`config.mk`:
```
export PLATFORM = ihp-sg13g2
export DESIGN_NAME = ram_fifo_ctrl
export DESIGN_NICKNAME = d
export VERILOG_FILES = /design/src/rtl/ram_pkg.sv /design/src/rtl/fifo_out_reg.sv /design/src/rtl/ram_fifo_ctrl.sv
export SDC_FILE = /design/constraint.sdc
export NUM_CORES = 1
export LEC_CHECK = 0
export ABC_AREA = 1
export BUFFER_PORTS_ARGS = -buffer_cell sg13g2_buf_4
export CAP_MARGIN = 0
export CORE_ASPECT_RATIO = 0.6
export CORE_MARGIN = 22
export CORE_UTILIZATION = 47
export CTS_BUF_LIST = sg13g2_buf_16
export DETAILED_ROUTE_END_ITERATION = 6
export HOLD_SLACK_MARGIN = 0.02
export PLACE_DENSITY = 0.76
export REMOVE_ABC_BUFFERS = 1
export SKIP_LAST_GASP = 1
export SLEW_MARGIN = 15
export SYNTH_ARGS = -nofsm -noshare
export SYNTH_HDL_FRONTEND = slang
export SYNTH_HIERARCHICAL = 1
export SYNTH_SLANG_ARGS = --single-unit
```
`constraint.sdc`:
```
create_clock -name clk -period 1.9 [get_ports clk]
set_input_delay 0.38 -clock clk [delete_from_list [all_inputs] [get_ports clk]]
set_output_delay 0.38 -clock clk [all_outputs]
set_load 0.005 [all_outputs]
```
`src/rtl/ram_pkg.sv`:
```
// ram_pkg: widths and the RAM port bundle shared by the 32x32 single-port
// ram, its FIFO controller (ram_fifo_ctrl) and their benches.
package ram_pkg;
  localparam int DW    = 32;
  localparam int AW    = 5;
  localparam int DEPTH = 2 ** AW;

  // RAM word count at which the storage is full (count register is AW+1 bits)
  localparam logic [AW:0] CNT_FULL = (AW + 1)'(DEPTH);

  typedef struct packed {
    logic          cen;
    logic          wen;
    logic [AW-1:0] addr;
    logic [DW-1:0] din;
  } ram_req_t;
endpackage

```
`src/rtl/fifo_out_reg.sv`:
```
// fifo_out_reg: one-entry valid/ready output register with a load port.
// Ports:
//   clk, rst_n      clock, async active-low reset
//   clr             synchronous flush (drops the held word)
//   load, load_data write a new word into the register
//   out_ready       downstream accepts the held word
//   out_valid       register holds a word
//   out_data        held word (stable while out_valid && !out_ready)
//   slot_free       register is empty or is being popped this cycle
module fifo_out_reg #(
  parameter int DW = 32
) (
  input  logic          clk,
  input  logic          rst_n,
  input  logic          clr,
  input  logic          load,
  input  logic [DW-1:0] load_data,
  input  logic          out_ready,
  output logic          out_valid,
  output logic [DW-1:0] out_data,
  output logic          slot_free
);

  assign slot_free = !out_valid || out_ready;

  always_ff @(posedge clk or negedge rst_n) begin
    if (!rst_n) begin
      out_valid <= 1'b0;
      out_data  <= '0;
    end else if (clr) begin
      out_valid <= 1'b0;
    end else if (load) begin
      // A load only arrives after the slot was freed, so it never overwrites
      // an unconsumed word.
      out_valid <= 1'b1;
      out_data  <= load_data;
    end else if (out_ready) begin
      out_valid <= 1'b0;
    end
  end

endmodule

```
`src/rtl/ram_fifo_ctrl.sv`:
```
// ram_fifo_ctrl: turns the 32x32 single-port ram into a 32-entry queue with
// valid/ready push and pop sides, plus a one-entry output register.
// Ports:
//   clk, rst_n, clr                 clock, async reset, synchronous flush
//   in_valid, in_ready, in_data     push interface
//   out_valid, out_ready, out_data  pop interface
//   level, full, empty              occupancy status
//   ram_cen, ram_wen, ram_addr,
//   ram_din, ram_dout               RAM port (dout registered by the ram)
module ram_fifo_ctrl
  import ram_pkg::*;
(
  input  logic          clk,
  input  logic          rst_n,
  input  logic          clr,
  input  logic          in_valid,
  output logic          in_ready,
  input  logic [DW-1:0] in_data,
  output logic          out_valid,
  input  logic          out_ready,
  output logic [DW-1:0] out_data,
  output logic [AW:0]   level,
  output logic          full,
  output logic          empty,
  output logic          ram_cen,
  output logic          ram_wen,
  output logic [AW-1:0] ram_addr,
  output logic [DW-1:0] ram_din,
  input  logic [DW-1:0] ram_dout
);

  logic [AW-1:0] wr_ptr, rd_ptr;
  logic [AW:0]   cnt;
  logic          rd_pend;
  logic          slot_free;
  logic          rd_issue;
  logic          wr_fire;
  ram_req_t      req;

  // Reads take priority on the single port; a write only goes through on a
  // cycle with no read issue.
  assign rd_issue = (cnt != '0) && !rd_pend && slot_free && !clr;
  assign in_ready = (cnt != CNT_FULL) && !rd_issue && !clr;
  assign wr_fire  = in_valid && in_ready;

  always_comb begin
    req = '0;
    if (rd_issue) begin
      req.cen  = 1'b1;
      req.addr = rd_ptr;
    end else if (wr_fire) begin
      req.cen  = 1'b1;
      req.wen  = 1'b1;
      req.addr = wr_ptr;
      req.din  = in_data;
    end
  end

  assign ram_cen  = req.cen;
  assign ram_wen  = req.wen;
  assign ram_addr = req.addr;
  assign ram_din  = req.din;

  always_ff @(posedge clk or negedge rst_n) begin
    if (!rst_n) begin
      wr_ptr  <= '0;
      rd_ptr  <= '0;
      cnt     <= '0;
      rd_pend <= 1'b0;
    end else if (clr) begin
      wr_ptr  <= '0;
      rd_ptr  <= '0;
      cnt     <= '0;
      rd_pend <= 1'b0;
    end else begin
      if (rd_issue) rd_ptr <= rd_ptr + 1'b1;
      if (wr_fire)  wr_ptr <= wr_ptr + 1'b1;
      // rd_issue and wr_fire are mutually exclusive
      if (wr_fire)       cnt <= cnt + 1'b1;
      else if (rd_issue) cnt <= cnt - 1'b1;
      // rd_issue is blocked while rd_pend is set, so this also clears it
      rd_pend <= rd_issue;
    end
  end

  fifo_out_reg #(.DW(DW)) u_out_reg (
    .clk       (clk),
    .rst_n     (rst_n),
    .clr       (clr),
    .load      (rd_pend),
    .load_data (ram_dout),
    .out_ready (out_ready),
    .out_valid (out_valid),
    .out_data  (out_data),
    .slot_free (slot_free)
  );

  assign level = cnt + (AW + 1)'(rd_pend) + (AW + 1)'(out_valid);
  assign full  = (cnt == CNT_FULL);
  assign empty = (level == '0);

endmodule
```
---- Word level (Yosys, flattened, before mapping) ----
Cells that the tools add are included.
W data, S select, Z words.
operators by class
  add/sub/neg operators ................... 6
  equal/unequal tests ..................... 2
  mux-type cells .......................... 16
  bitwise operators ....................... 1
  reduce and logical (&&, ||, !) cells .... 18
operators by type and width
  operator               number
  $mux W39               1
  $mux W32               1
  $mux W5                5
  $mux W6                3
  $add A6 B1 Y6          2
  $add A5 B1 Y5 const B  2
  $add A6 B1 Y6 const B  1
  $eq A6 B6 Y1 const B   1
  $logic_and A1 B1 Y1    6
  $logic_not A6 Y1       1
  $mux W1                6
  $ne A6 B6 Y1 const B   1
  $reduce_bool A3 Y1     2
  $reduce_bool A6 Y1     1
  $sub A6 B1 Y6 const B  1
  $logic_not A1 Y1       4
  $reduce_bool A2 Y1     2
  $reduce_and A2 Y1      1
  $logic_or A1 B1 Y1     1
  $not A1 Y1             1
storage, ports and cells
  register bits ........................... 50
  input port bits ......................... 69
  logic and storage cells ................. 49

---- Depth between registers and ports, before layout ----
Gate-level depths: netlist of the first run.
  word-level depth ........................ 10
  mapped depth ............................ 17
  mapped depth without buffers ............ 17

---- By module ----
The synthesis of the first run kept the hierarchy.
modules (own cells, without submodules)
  module         times used  cells each  area each (µm²)  sequential area each (µm²)
  fifo_out_reg   1           145         2777.8           1616.6
  ram_fifo_ctrl  1           185         2307.9           832.8

---- Least setup slack after synthesis of the first run ----
No wires, ideal clock.
  path kind ............................... input to output
  from .................................... input port out_ready
  to ...................................... output port ram_cen
  arrival ................................. 1.120 ns
  required time ........................... 1.520 ns
  path slack .............................. 0.400 ns
  stages on the path ...................... 10
  path buffers ............................ 1
  cell sequence ........................... inv_1 > nand2_1 > inv_1 > nor3_1 > nand2_2 > nand3_1 > nor2b_2 > buf_8 > nor2_1 > inv_2
between the ends
  longest elaborated chain between the ends .. 9
ends and longest elaborated chain
  item                                  RTL line             text
  start, declared                       ram_fifo_ctrl.sv:20  input logic out_ready,
  $logic_or A1 B1 Y1 (*)                fifo_out_reg.sv:24   assign slot_free = !out_valid || out_ready;
  named net slot_free                   ram_fifo_ctrl.sv:35  logic slot_free;
  $logic_and A1 B1 Y1 (*) (2 in a row)  ram_fifo_ctrl.sv:42  assign rd_issue = (cnt != '0) && !rd_pend && slot_free && !clr;
  $logic_not A1 Y1                      ram_fifo_ctrl.sv:43  assign in_ready = (cnt != CNT_FULL) && !rd_issue && !clr;
  $logic_and A1 B1 Y1 (2 in a row)      ram_fifo_ctrl.sv:43
  $logic_and A1 B1 Y1                   ram_fifo_ctrl.sv:44  assign wr_fire = in_valid && in_ready;
  $mux W39                              ram_fifo_ctrl.sv:51  end else if (wr_fire) begin
  $mux W1 (*)                           ram_fifo_ctrl.sv:48  if (rd_issue) begin
  end, declared                         ram_fifo_ctrl.sv:25  output logic ram_cen,
The timed path passes the listed nets; every way through them passes the cells marked *.

---- Worst setup path after layout of the first run ----
Same ends and word-level chain as after synthesis.

==> flow_summary.json, run 1 <==
{
  "outcome": "finished, final reports clean",
  "antennaDiodeCount": 0,
  "worstHoldEndpoint": "u_out_reg/out_data[17]",
  "metal2_length_mm": 8.176,
  "place_congestion": 0.5172,
  "wl_metal3_mm": 5.080,
  "cts_hold_buffers": 0,
  "seqPwrFrac_pct": 45.8,
  "netSwitchingFraction_pct": 25.37,
  "grt_max_degree": 9,
  "io_buffers": 149,
  "critPathKind": "input port to primary output",
  "leakage_uw": 0.2556,
  "r2r_slack_ns": 0.28,
  "ys_seq_area_share_pct": 48.16,
  "clock_tree.root_cell": "buf_16",
  "tightest_slew_ns": 0.2399,
  "max-slew-margin-rel_pct": 90.43,
  "p_switching_uw": 1202,
  "min_period_over_period_pct": 93.21,
  "drive_gt1_share_pct": 46.12,
  "powerDensity_nw_per_um2": 610.0,
  "vdd_drop_max_uv": 13370,
  "numCtsBuffers": 9,
  "drc": 0,
  "setup-violations-final": 0,
  "hold_class": "flip-flop to flip-flop",
  "wl_mm": 13.37,
  "min_from": "u_out_reg/out_data[17]",
  "clk_pin_slew_ns": 0.02,
  "cts_buffer_depth": 2,
  "postRouteAntennaNets": 0,
  "syn_inst": 330,
  "cp-end-kind": "primary output",
  "crit_arrival_ns": 1.39,
  "hpwl_mm": 11.30,
  "coreArea_sq_um": 10630,
  "wl_per_cell_microns": 25.90,
  "netlist_area_sq_um": 5086,
  "die_h_microns": 124.6,
  "finalNonFillerCells": 516,
  "synth_cell_types": 24,
  "intPower_uw": 3535,
  "clk_latency_ns": 0.16,
  "rows": 21,
  "fmax_ghz": 0.5646,
  "p_clk_share_pct": 21.2,
  "finalClockSkew_ns": 0.001960,
  "firstDrtPassIters": 4,
  "ioPinCount": 150,
  "avgSynthCellArea_sq_um": 15.41,
  "drt-vias-per-instance": 5.264,
  "vias": 2716,
  "required_ns": 1.52,
  "synth_compound_area_share_pct": 3.996,
  "syn2layout_area_growth_pct": 52.69,
  "synth_comb_area_leader": "simple AND/OR/NAND/NOR gates",
  "hold_violations": 0,
  "synth_xor_area_share_pct": 2.283,
  "grt_pass1_wl_mm": 20.48,
  "maxCapViolations": 0,
  "r2r_cells": 14,
  "layout.nets": 581,
  "grt_pass1_vias": 2936,
  "dp.cells": 496,
  "initial_core_util_pct": 47.84,
  "antenna_found_initial": 0,
  "die_x_microns": 178.3,
  "ys_warn_count": 4,
  "overflow": 0,
  "track_usage_pct": 8.183,
  "clock_sinks": 50,
  "period_needed_ns": 1.771,
  "drv_fanout": 0,
  "worstReg2RegEnd": "cnt[4]",
  "cts_tree": "built",
  "rsz0062_at_grt": "true",
  "drv_slew": 0,
  "cp_max_fo": 8,
  "yosys.area_share.simple_pct": 37.85,
  "r2r-start": "cnt[4]",
  "synth.area.mux_share_pct": 0,
  "wl_metal4_microns": 108,
  "critPathLaunchType": "input port",
  "drt_iter0_drc": 115,
  "p_total_uw": 4737,
  "hold-worst-slack_ns": 0.2879,
  "hold_depth": 2,
  "ys_ff_latch": 50,
  "htreeDepth": 3,
  "nWellTaps": 0,
  "die-area_sq_um": 22210,
  "comb_power_share_pct": 32.9
}
state kept, by name, indices dropped and copies added, names as in the netlist:
signal	flops
u_out_reg/out_data	32
cnt	6
rd_ptr	5
wr_ptr	5
rd_pend	1
u_out_reg/out_valid	1
cells by family (layout without fill, tap and decap cells):
family	count (synthesis)	after routing
buffers and inverters	44	230
and+or+nand+nor	206	206
xor gates and xnor gates	8	8
AOI/OAI and AO/OA	22	22
DFF	50	50
layout make-up:
class | count | area [sq um]
repair buffers | 187 | 2451
clock buffers | 9 | 408.2
flip-flops and latches | 50 | 2455
inverters | 28 | 166.9
multi-input cells | 236 | 2252
clock inverters | 6 | 32.66
fillers | 493 | 2865
stage by stage:
stage | util, % | setup TNS (ns) | area [sq um] | setup WS (ns)
6_report | 73.05 | 0 | 7766 | 0.1289
5_1_grt | 73.05 | -0.3566 | 7766 | -0.04876
4_1_cts | 72.61 | 0 | 7718 | 0.01939
3_5_place_dp | 68.39 | 0 | 7270 | 0.08709
3_3_place_gp | 68.39 | 0 | 7270 | 0.1654
2_1_floorplan | - | 0 | 4861 | 0.04115
power groups by stage:
stage	sequential [uW]	combinational, uW	clock (uW)
4_1_cts	2170	1570	1020
2_1_floorplan	2170	640	0
5_1_grt	2200	1720	1050
3_5_place_dp	2170	1550	0
3_3_place_gp	2160	1530	0
6_report	2170	1560	1010
cell usage after synthesis:
library cell	number	share of area (%)
buf_8	6	2.8
or4_1	1	0.29
a21oi_1	10	1.8
nor2b_2	2	0.50
inv_2	5	0.71
inv_4	1	0.21
nor2_1	22	3.1
dfrbpq_1	50	48
nor3_1	11	2.0
inv_1	22	2.4
xor2_1	2	0.57
nand2_2	62	13
buf_1	4	0.57
xnor2_1	6	1.7
a21o_1	1	0.25
buf_2	6	1.1
nand2_1	25	3.6
nor2_2	2	0.43
nor2b_1	34	6.1
o21ai_1	11	2.0
nand3_1	41	7.3
nand3b_1	2	0.50
nand4_1	3	0.64
and2_1	1	0.18
how the worst max path moves through the flow:
| stage | startpoint | to | depth (start not counted) |
|---|---|---|---|
| floorplan | rd_pend | wr_ptr[4] | 14 |
| CTS | cnt[4] | ram_cen | 9 |
| finish | out_ready | ram_cen | 12 |
| detailed placement | out_ready | ram_cen | 12 |
| global route | cnt[4] | ram_din[9] | 10 |
| global placement | out_ready | ram_cen | 12 |
worst max-delay path, stage by stage:
cell	delay (ns)
buf_4	0.06
inv_1	0.04
nand2_1	0.03
inv_1	0.03
nor3_1	0.14
nand2_2	0.08
nand3_1	0.07
nor2b_2	0.07
buf_2	0.13
nor2_1	0.16
inv_2	0.10
buf_4	0.10
layer usage:
metal / GRT usage, % / share of wire (%)
Metal5: 0 / 0
Metal4: 0 / 0.81
Metal3: 11.76 / 38
Metal2: 22.17 / 61
cell usage in the layout, fill, tap and decap left out, drive strengths merged:
master / n
nor2b: 36
dfrbpq: 50
xnor2: 6
o21ai: 11
a21o: 1
inv: 34
nand3b: 2
or4: 1
a21oi: 10
nand4: 3
and2: 1
xor2: 2
buf: 196
nand2: 87
nand3: 41
nor3: 11
nor2: 24
timing repair:
item | in CTS | in global routing
setup buffers | 0 | 5
endpoints found under the setup margin | 1 | 22
gates resized for setup | 1 | 6
pin swaps | 0 | 4
(Power assumes the default switching activity.)
==> run 2, diff against run 1 <==
--- a/config.mk
+++ b/config.mk
@@ -7,7 +7,7 @@
 export LEC_CHECK = 0
 export ABC_AREA = 1
 export BUFFER_PORTS_ARGS = -buffer_cell sg13g2_buf_4
-export CAP_MARGIN = 0
+export CAP_MARGIN = 20
 export CORE_ASPECT_RATIO = 0.6
 export CORE_MARGIN = 22
 export CORE_UTILIZATION = 47
@@ -15,7 +15,6 @@
 export DETAILED_ROUTE_END_ITERATION = 6
 export HOLD_SLACK_MARGIN = 0.02
 export PLACE_DENSITY = 0.76
-export REMOVE_ABC_BUFFERS = 1
 export SKIP_LAST_GASP = 1
 export SLEW_MARGIN = 15
 export SYNTH_ARGS = -nofsm -noshare
==> flow_summary.json, run 2 (synthesis results as in run 1) <==
{
  "hpwl_mm": 11.80,
  "powerDensity_nw_per_um2": 611.7,
  "drt_iter0_drc": 100,
  "layout.nets": 584,
  "critPathLaunchType": "flip-flop",
  "cp-end-kind": "primary output",
  "r2r_cells": 14,
  "place_congestion": 0.5540,
  "antennaDiodeCount": 0,
  "tightest_slew_ns": 0.2453,
  "hold-worst-slack_ns": 0.2858,
  "drc": 0,
  "drive_gt1_share_pct": 46.05,
  "worstSetupStartpoint": "cnt[3]",
  "finalClockSkew_ns": 0.002933,
  "largest_reg_flops": 32,
  "maxCapViolations": 0,
  "crit_path_end": "ram_addr[1]",
  "htreeDepth": 3,
  "firstDrtPassIters": 4,
  "grt_max_degree": 9,
  "critPathKind": "flip-flop to primary output",
  "rows": 21,
  "final_cell_mix": "buf_4, nand2_2, dfrbpq_1, nand3_1, buf_1",
  "drv_fanout": 0,
  "outcome": "finished, final reports clean",
  "clk_latency_ns": 0.16,
  "initial_core_util_pct": 47.84,
  "ioPinCount": 150,
  "fmax_ghz": 0.5580,
  "clock_sinks": 50,
  "utilization_pct": 73.34,
  "cp_max_fo": 8,
  "r2r-start": "cnt[3]",
  "leakage_uw": 0.2515,
  "grt_pass1_vias": 2892,
  "hold_class": "flip-flop to flip-flop",
  "clk_pin_slew_ns": 0.02,
  "min_period_over_period_pct": 94.32,
  "wl_metal3_mm": 6.006,
  "vias": 2739,
  "worstReg2RegEnd": "cnt[4]",
  "wl_per_cell_microns": 26.39,
  "coreArea_sq_um": 10630,
  "drv_slew": 0,
  "antenna_found_initial": 0,
  "die-area_sq_um": 22210,
  "io_buffers": 149,
  "cts_buffer_depth": 2,
  "syn2layout_area_growth_pct": 53.30,
  "clock_tree.root_cell": "buf_16",
  "required_ns": 1.52,
  "max-slew-margin-rel_pct": 90.22,
  "die_x_microns": 178.3,
  "r2r_slack_ns": 0.26,
  "nWellTaps": 0,
  "metal2_length_mm": 7.550,
  "grt_pass1_wl_mm": 20.68,
  "postRouteAntennaNets": 0,
  "crit_slowest_cell": "dfrbpq_1",
  "crit_arrival_ns": 1.41,
  "track_usage_pct": 8.304,
  "cts_tree": "built",
  "hold_violations": 0,
  "numCtsBuffers": 9,
  "wl_metal4_microns": 140,
  "period_needed_ns": 1.792,
  "drt-vias-per-instance": 5.277,
  "setup-violations-final": 0,
  "final_common_cell": "buf_4",
  "wl_mm": 13.70,
  "die_h_microns": 124.6,
  "path_cells": "nor2_2 -> nand3_1 -> nand2_2 -> nand3_1 -> nor2b_2 -> buf_4 -> buf_2 -> nand2_1 -> o21ai_1 -> buf_4",
  "rsz0062_at_grt": "false",
  "vdd_drop_max_uv": 9952,
  "final.setup.tns_ns": 0,
  "overflow": 0,
  "syn_nets": 399,
  "slowest_delay_ns": 0.23,
  "largest-register": "u_out_reg/out_data",
  "largest_registers": "u_out_reg/out_data (32), cnt (6)"
}
run 2: cell types whose count changed in the layout (fill, tap and decap cells not counted):
cell	before	now
buf_4	150	151
nor2b_1	34	33
buf_2	3	2
nor2b_2	2	3
buf_1	34	37
run 2: routing by layer:
layer	vias to the layer above	share of wire, %	GRT usage, %
Metal2	1249	55	20.60
Metal4	0	1.0	0.1225
Metal3	23	44	13.31
Metal5	-	0	0
Metal1	1467	-	-
run 2: worst min-delay path by stage:
| stage | slack, ns | depth (start not counted) | endpoint | startpoint |
|---|---|---|---|---|
| 6_report | 0.29 | 1 | wr_ptr[4] | wr_ptr[4] |
| 3_3_place_gp | 0.28 | 2 | u_out_reg/out_data[15] | u_out_reg/out_data[15] |
| 3_5_place_dp | 0.28 | 1 | wr_ptr[4] | wr_ptr[4] |
| 5_1_grt | 0.30 | 2 | u_out_reg/out_data[9] | u_out_reg/out_data[9] |
| 2_1_floorplan | 0.26 | 1 | rd_ptr[4] | rd_ptr[4] |
| 4_1_cts | 0.29 | 1 | wr_ptr[4] | wr_ptr[4] |
run 2: final cells by class:
type                       instances  area (sq um)
multi-input combinational        236          2255
timing repair buffer             190          2478
inverter                          28         166.9
fill                             505          2834
sequential                        50          2455
clock inverter                     6         32.66
clock buffer                       9         408.2
run 2: what timing repair did:
item / CTS / global route
setup endpoints to repair: 0 / 13
setup buffers: 0 / 4
gates resized for setup: 0 / 7
hold buffers: 0 / 0
run 2: where the power goes:
group	switching, uW	internal (uW)	total [uW]
clock	314	698	1010
combinational	716	873	1590
sequential	196	1970	2170
run 2: worst max-delay path: cells and delay by family, from the launching register on:
family | cells | cell delay [ns]
AOI/OAI and AO/OA | 1 | 0.06
buffers and inverters | 3 | 0.39
DFF | 1 | 0.23
and+or+nand+nor | 6 | 0.58
run 2: per-stage QoR:
stage	std cells	setup slack [ns]	area (sq um)	total power, uW
3_5_place_dp	500	0.09016	7303	3753
5_1_grt	519	0.009030	7796	5000
3_3_place_gp	500	0.1769	7303	3715
6_report	519	0.1079	7796	4769
4_1_cts	515	0.03949	7744	4782
2_1_floorplan	330	0.3999	5086	2892
==> run 3, diff against run 2 <==
--- a/config.mk
+++ b/config.mk
@@ -8,7 +8,6 @@
 export ABC_AREA = 1
 export BUFFER_PORTS_ARGS = -buffer_cell sg13g2_buf_4
 export CAP_MARGIN = 20
-export CORE_ASPECT_RATIO = 0.6
 export CORE_MARGIN = 22
 export CORE_UTILIZATION = 47
 export CTS_BUF_LIST = sg13g2_buf_16
==> flow_summary.json, run 3 (synthesis results as in run 1) <==
{
  "htreeDepth": 3,
  "netSwitchingFraction_pct": 25.70,
  "hpwl_mm": 11.46,
  "largest_reg_flops": 32,
  "postRouteAntennaNets": 0,
  "final.setup.tns_ns": 0,
  "syn2layout_area_growth_pct": 52.23,
  "antenna_found_initial": 0,
  "crit_arrival_ns": 1.40,
  "period_needed_ns": 1.782,
  "clk_pin_slew_ns": 0.02,
  "hold_depth": 1,
  "crit_slowest_cell": "dfrbpq_1",
  "r2r-start": "cnt[5]",
  "vias": 2648,
  "powerDensity_nw_per_um2": 613.5,
  "critPathKind": "flip-flop to primary output",
  "multi_input_area_sq_um": 2252,
  "r2r_cells": 16,
  "firstDrtPassIters": 4,
  "fmax_ghz": 0.5613,
  "hold_class": "flip-flop to flip-flop",
  "initial_core_util_pct": 48.06,
  "largest_registers": "u_out_reg/out_data (32), cnt (6)",
  "clock_sinks": 50,
  "coreArea_sq_um": 10580,
  "min_period_over_period_pct": 93.77,
  "ioPinCount": 150,
  "numCtsBuffers": 9,
  "final_common_cell": "buf_4",
  "grt_pass1_wl_mm": 19.89,
  "grt_pass1_vias": 2819,
  "die_h_microns": 148.0,
  "p_switching_uw": 1221,
  "intPower_uw": 3529,
  "track_usage_pct": 8.293,
  "outcome": "finished, final reports clean",
  "drt_iter0_drc": 103,
  "dp.cells": 495,
  "required_ns": 1.52,
  "cts_tree": "built",
  "drc": 0,
  "drv_slew": 0,
  "maxCapViolations": 0,
  "drv_fanout": 0,
  "setup-violations-final": 0,
  "clk_latency_ns": 0.16,
  "seqPwrFrac_pct": 45.7,
  "worstReg2RegEnd": "wr_ptr[4]",
  "r2r_slack_ns": 0.30,
  "drive_gt1_share_pct": 45.91,
  "largest-register": "u_out_reg/out_data",
  "finalClockSkew_ns": 0.002624,
  "cts_buffer_depth": 2,
  "max-slew-margin-rel_pct": 90.79,
  "cp_max_fo": 8,
  "min_from": "wr_ptr[4]",
  "clock_tree.root_cell": "buf_16",
  "critPathLaunchType": "flip-flop",
  "placed_area_sq_um": 7258,
  "overflow": 0,
  "worstHoldEndpoint": "wr_ptr[4]",
  "die-area_sq_um": 21910,
  "slowest_delay_ns": 0.23,
  "final_cell_mix": "buf_4, nand2_2, dfrbpq_1, nand3_1, nor2b_1",
  "layout.nets": 579,
  "finalNonFillerCells": 514,
  "hold_violations": 0,
  "routed.top_layer": "Metal4",
  "fillerInstances": 492,
  "rsz0062_at_grt": "false",
  "die_x_microns": 148.0,
  "nWellTaps": 0,
  "tightest_slew_ns": 0.2309,
  "antennaDiodeCount": 0,
  "wl_mm": 13.34,
  "wl_per_cell_microns": 25.95,
  "fin_area_sq_um": 7742,
  "drt-vias-per-instance": 5.152,
  "grt_max_degree": 9,
  "wl_metal4_microns": 182,
  "regArea_sq_um": 2451,
  "rows": 27,
  "comb_power_share_pct": 33.1,
  "vdd_drop_max_uv": 7572,
  "metal2_length_mm": 6.430,
  "leakage_uw": 0.2516,
  "wl_metal3_mm": 6.724,
  "cp-end-kind": "primary output",
  "syn_nets": 399,
  "path_cells": "nor2_1 -> nand3_1 -> nand2_2 -> nand3_1 -> nor2b_2 -> inv_4 -> buf_2 -> buf_2 -> nor2b_1 -> buf_4",
  "place_congestion": 0.6129,
  "p_clk_share_pct": 21.2,
  "io_buffers": 149
}
==> run 3: cell types whose count changed in the layout (fill, tap and decap cells not counted) <==
cell	before	now
buf_1	37	32
dfrbpq_2	3	1
buf_4	151	149
buf_2	2	4
dfrbpq_1	47	49
nor2b_2	3	2
nor2b_1	33	34
==> run 3: repair_timing <==
item / 4_1_cts / 5_1_grt
setup buffers: 0 / 4
hold buffers: 0 / 0
resized for setup: 0 / 5
endpoints found under the setup margin: 0 / 20
==> run 3: worst max path at each step <==
stage / start / to / slack (ns) / cells after the start
after CTS: cnt[0] / empty / 0.007 / 8
after floorplan: out_ready / ram_cen / 0.40 / 10
after global routing: cnt[5] / ram_din[30] / 0.001 / 10
after global placement: out_ready / ram_din[28] / 0.11 / 13
after detailed placement: out_ready / ram_din[27] / 0.07 / 13
final: cnt[5] / ram_din[29] / 0.12 / 10
==> run 3: final cells by class <==
type | instances | share of cell area [%]
Clock inverter | 6 | 0.4218
Clock buffer | 9 | 5.273
Multi-Input combinational cell | 236 | 29.08
Sequential cell | 50 | 31.66
Inverter | 28 | 2.156
Timing Repair Buffer | 185 | 31.40
==> run 3: power by group through the flow <==
stage                     Clock, uW  Sequential (uW)  Combinational, uW
final                          1010             2170               1570
after global routing           1050             2200               1720
after CTS                      1020             2170               1580
after detailed placement          0             2180               1570
after global placement            0             2170               1530
after floorplan                   0             2140                755
==> run 3: metal layers <==
metal | up-vias | track usage [%]
Metal5 | - | 0
Metal2 | 1149 | 19.12
Metal1 | 1453 | -
Metal4 | 0 | 0
Metal3 | 46 | 14.55
==> run 3: per-stage QoR <==
step | util (%) | hold slack (ns) | worst slack, ns | total power, uW
finish | 73.17 | 0.2867 | 0.1185 | 4750
global route | 73.17 | 0.2965 | 0.001148 | 4979
CTS | 72.75 | 0.2863 | 0.007305 | 4770
detailed placement | 68.59 | 0.2806 | 0.06753 | 3749
global placement | 68.59 | 0.2792 | 0.1132 | 3691
floorplan | - | 0.2614 | 0.3999 | 2892
==> run 3: critical path, delay by kind of cell (launching register included) <==
family | cells | cell delay, ns
simple gates | 6 | 0.61
flops | 1 | 0.23
buf+inv | 4 | 0.40
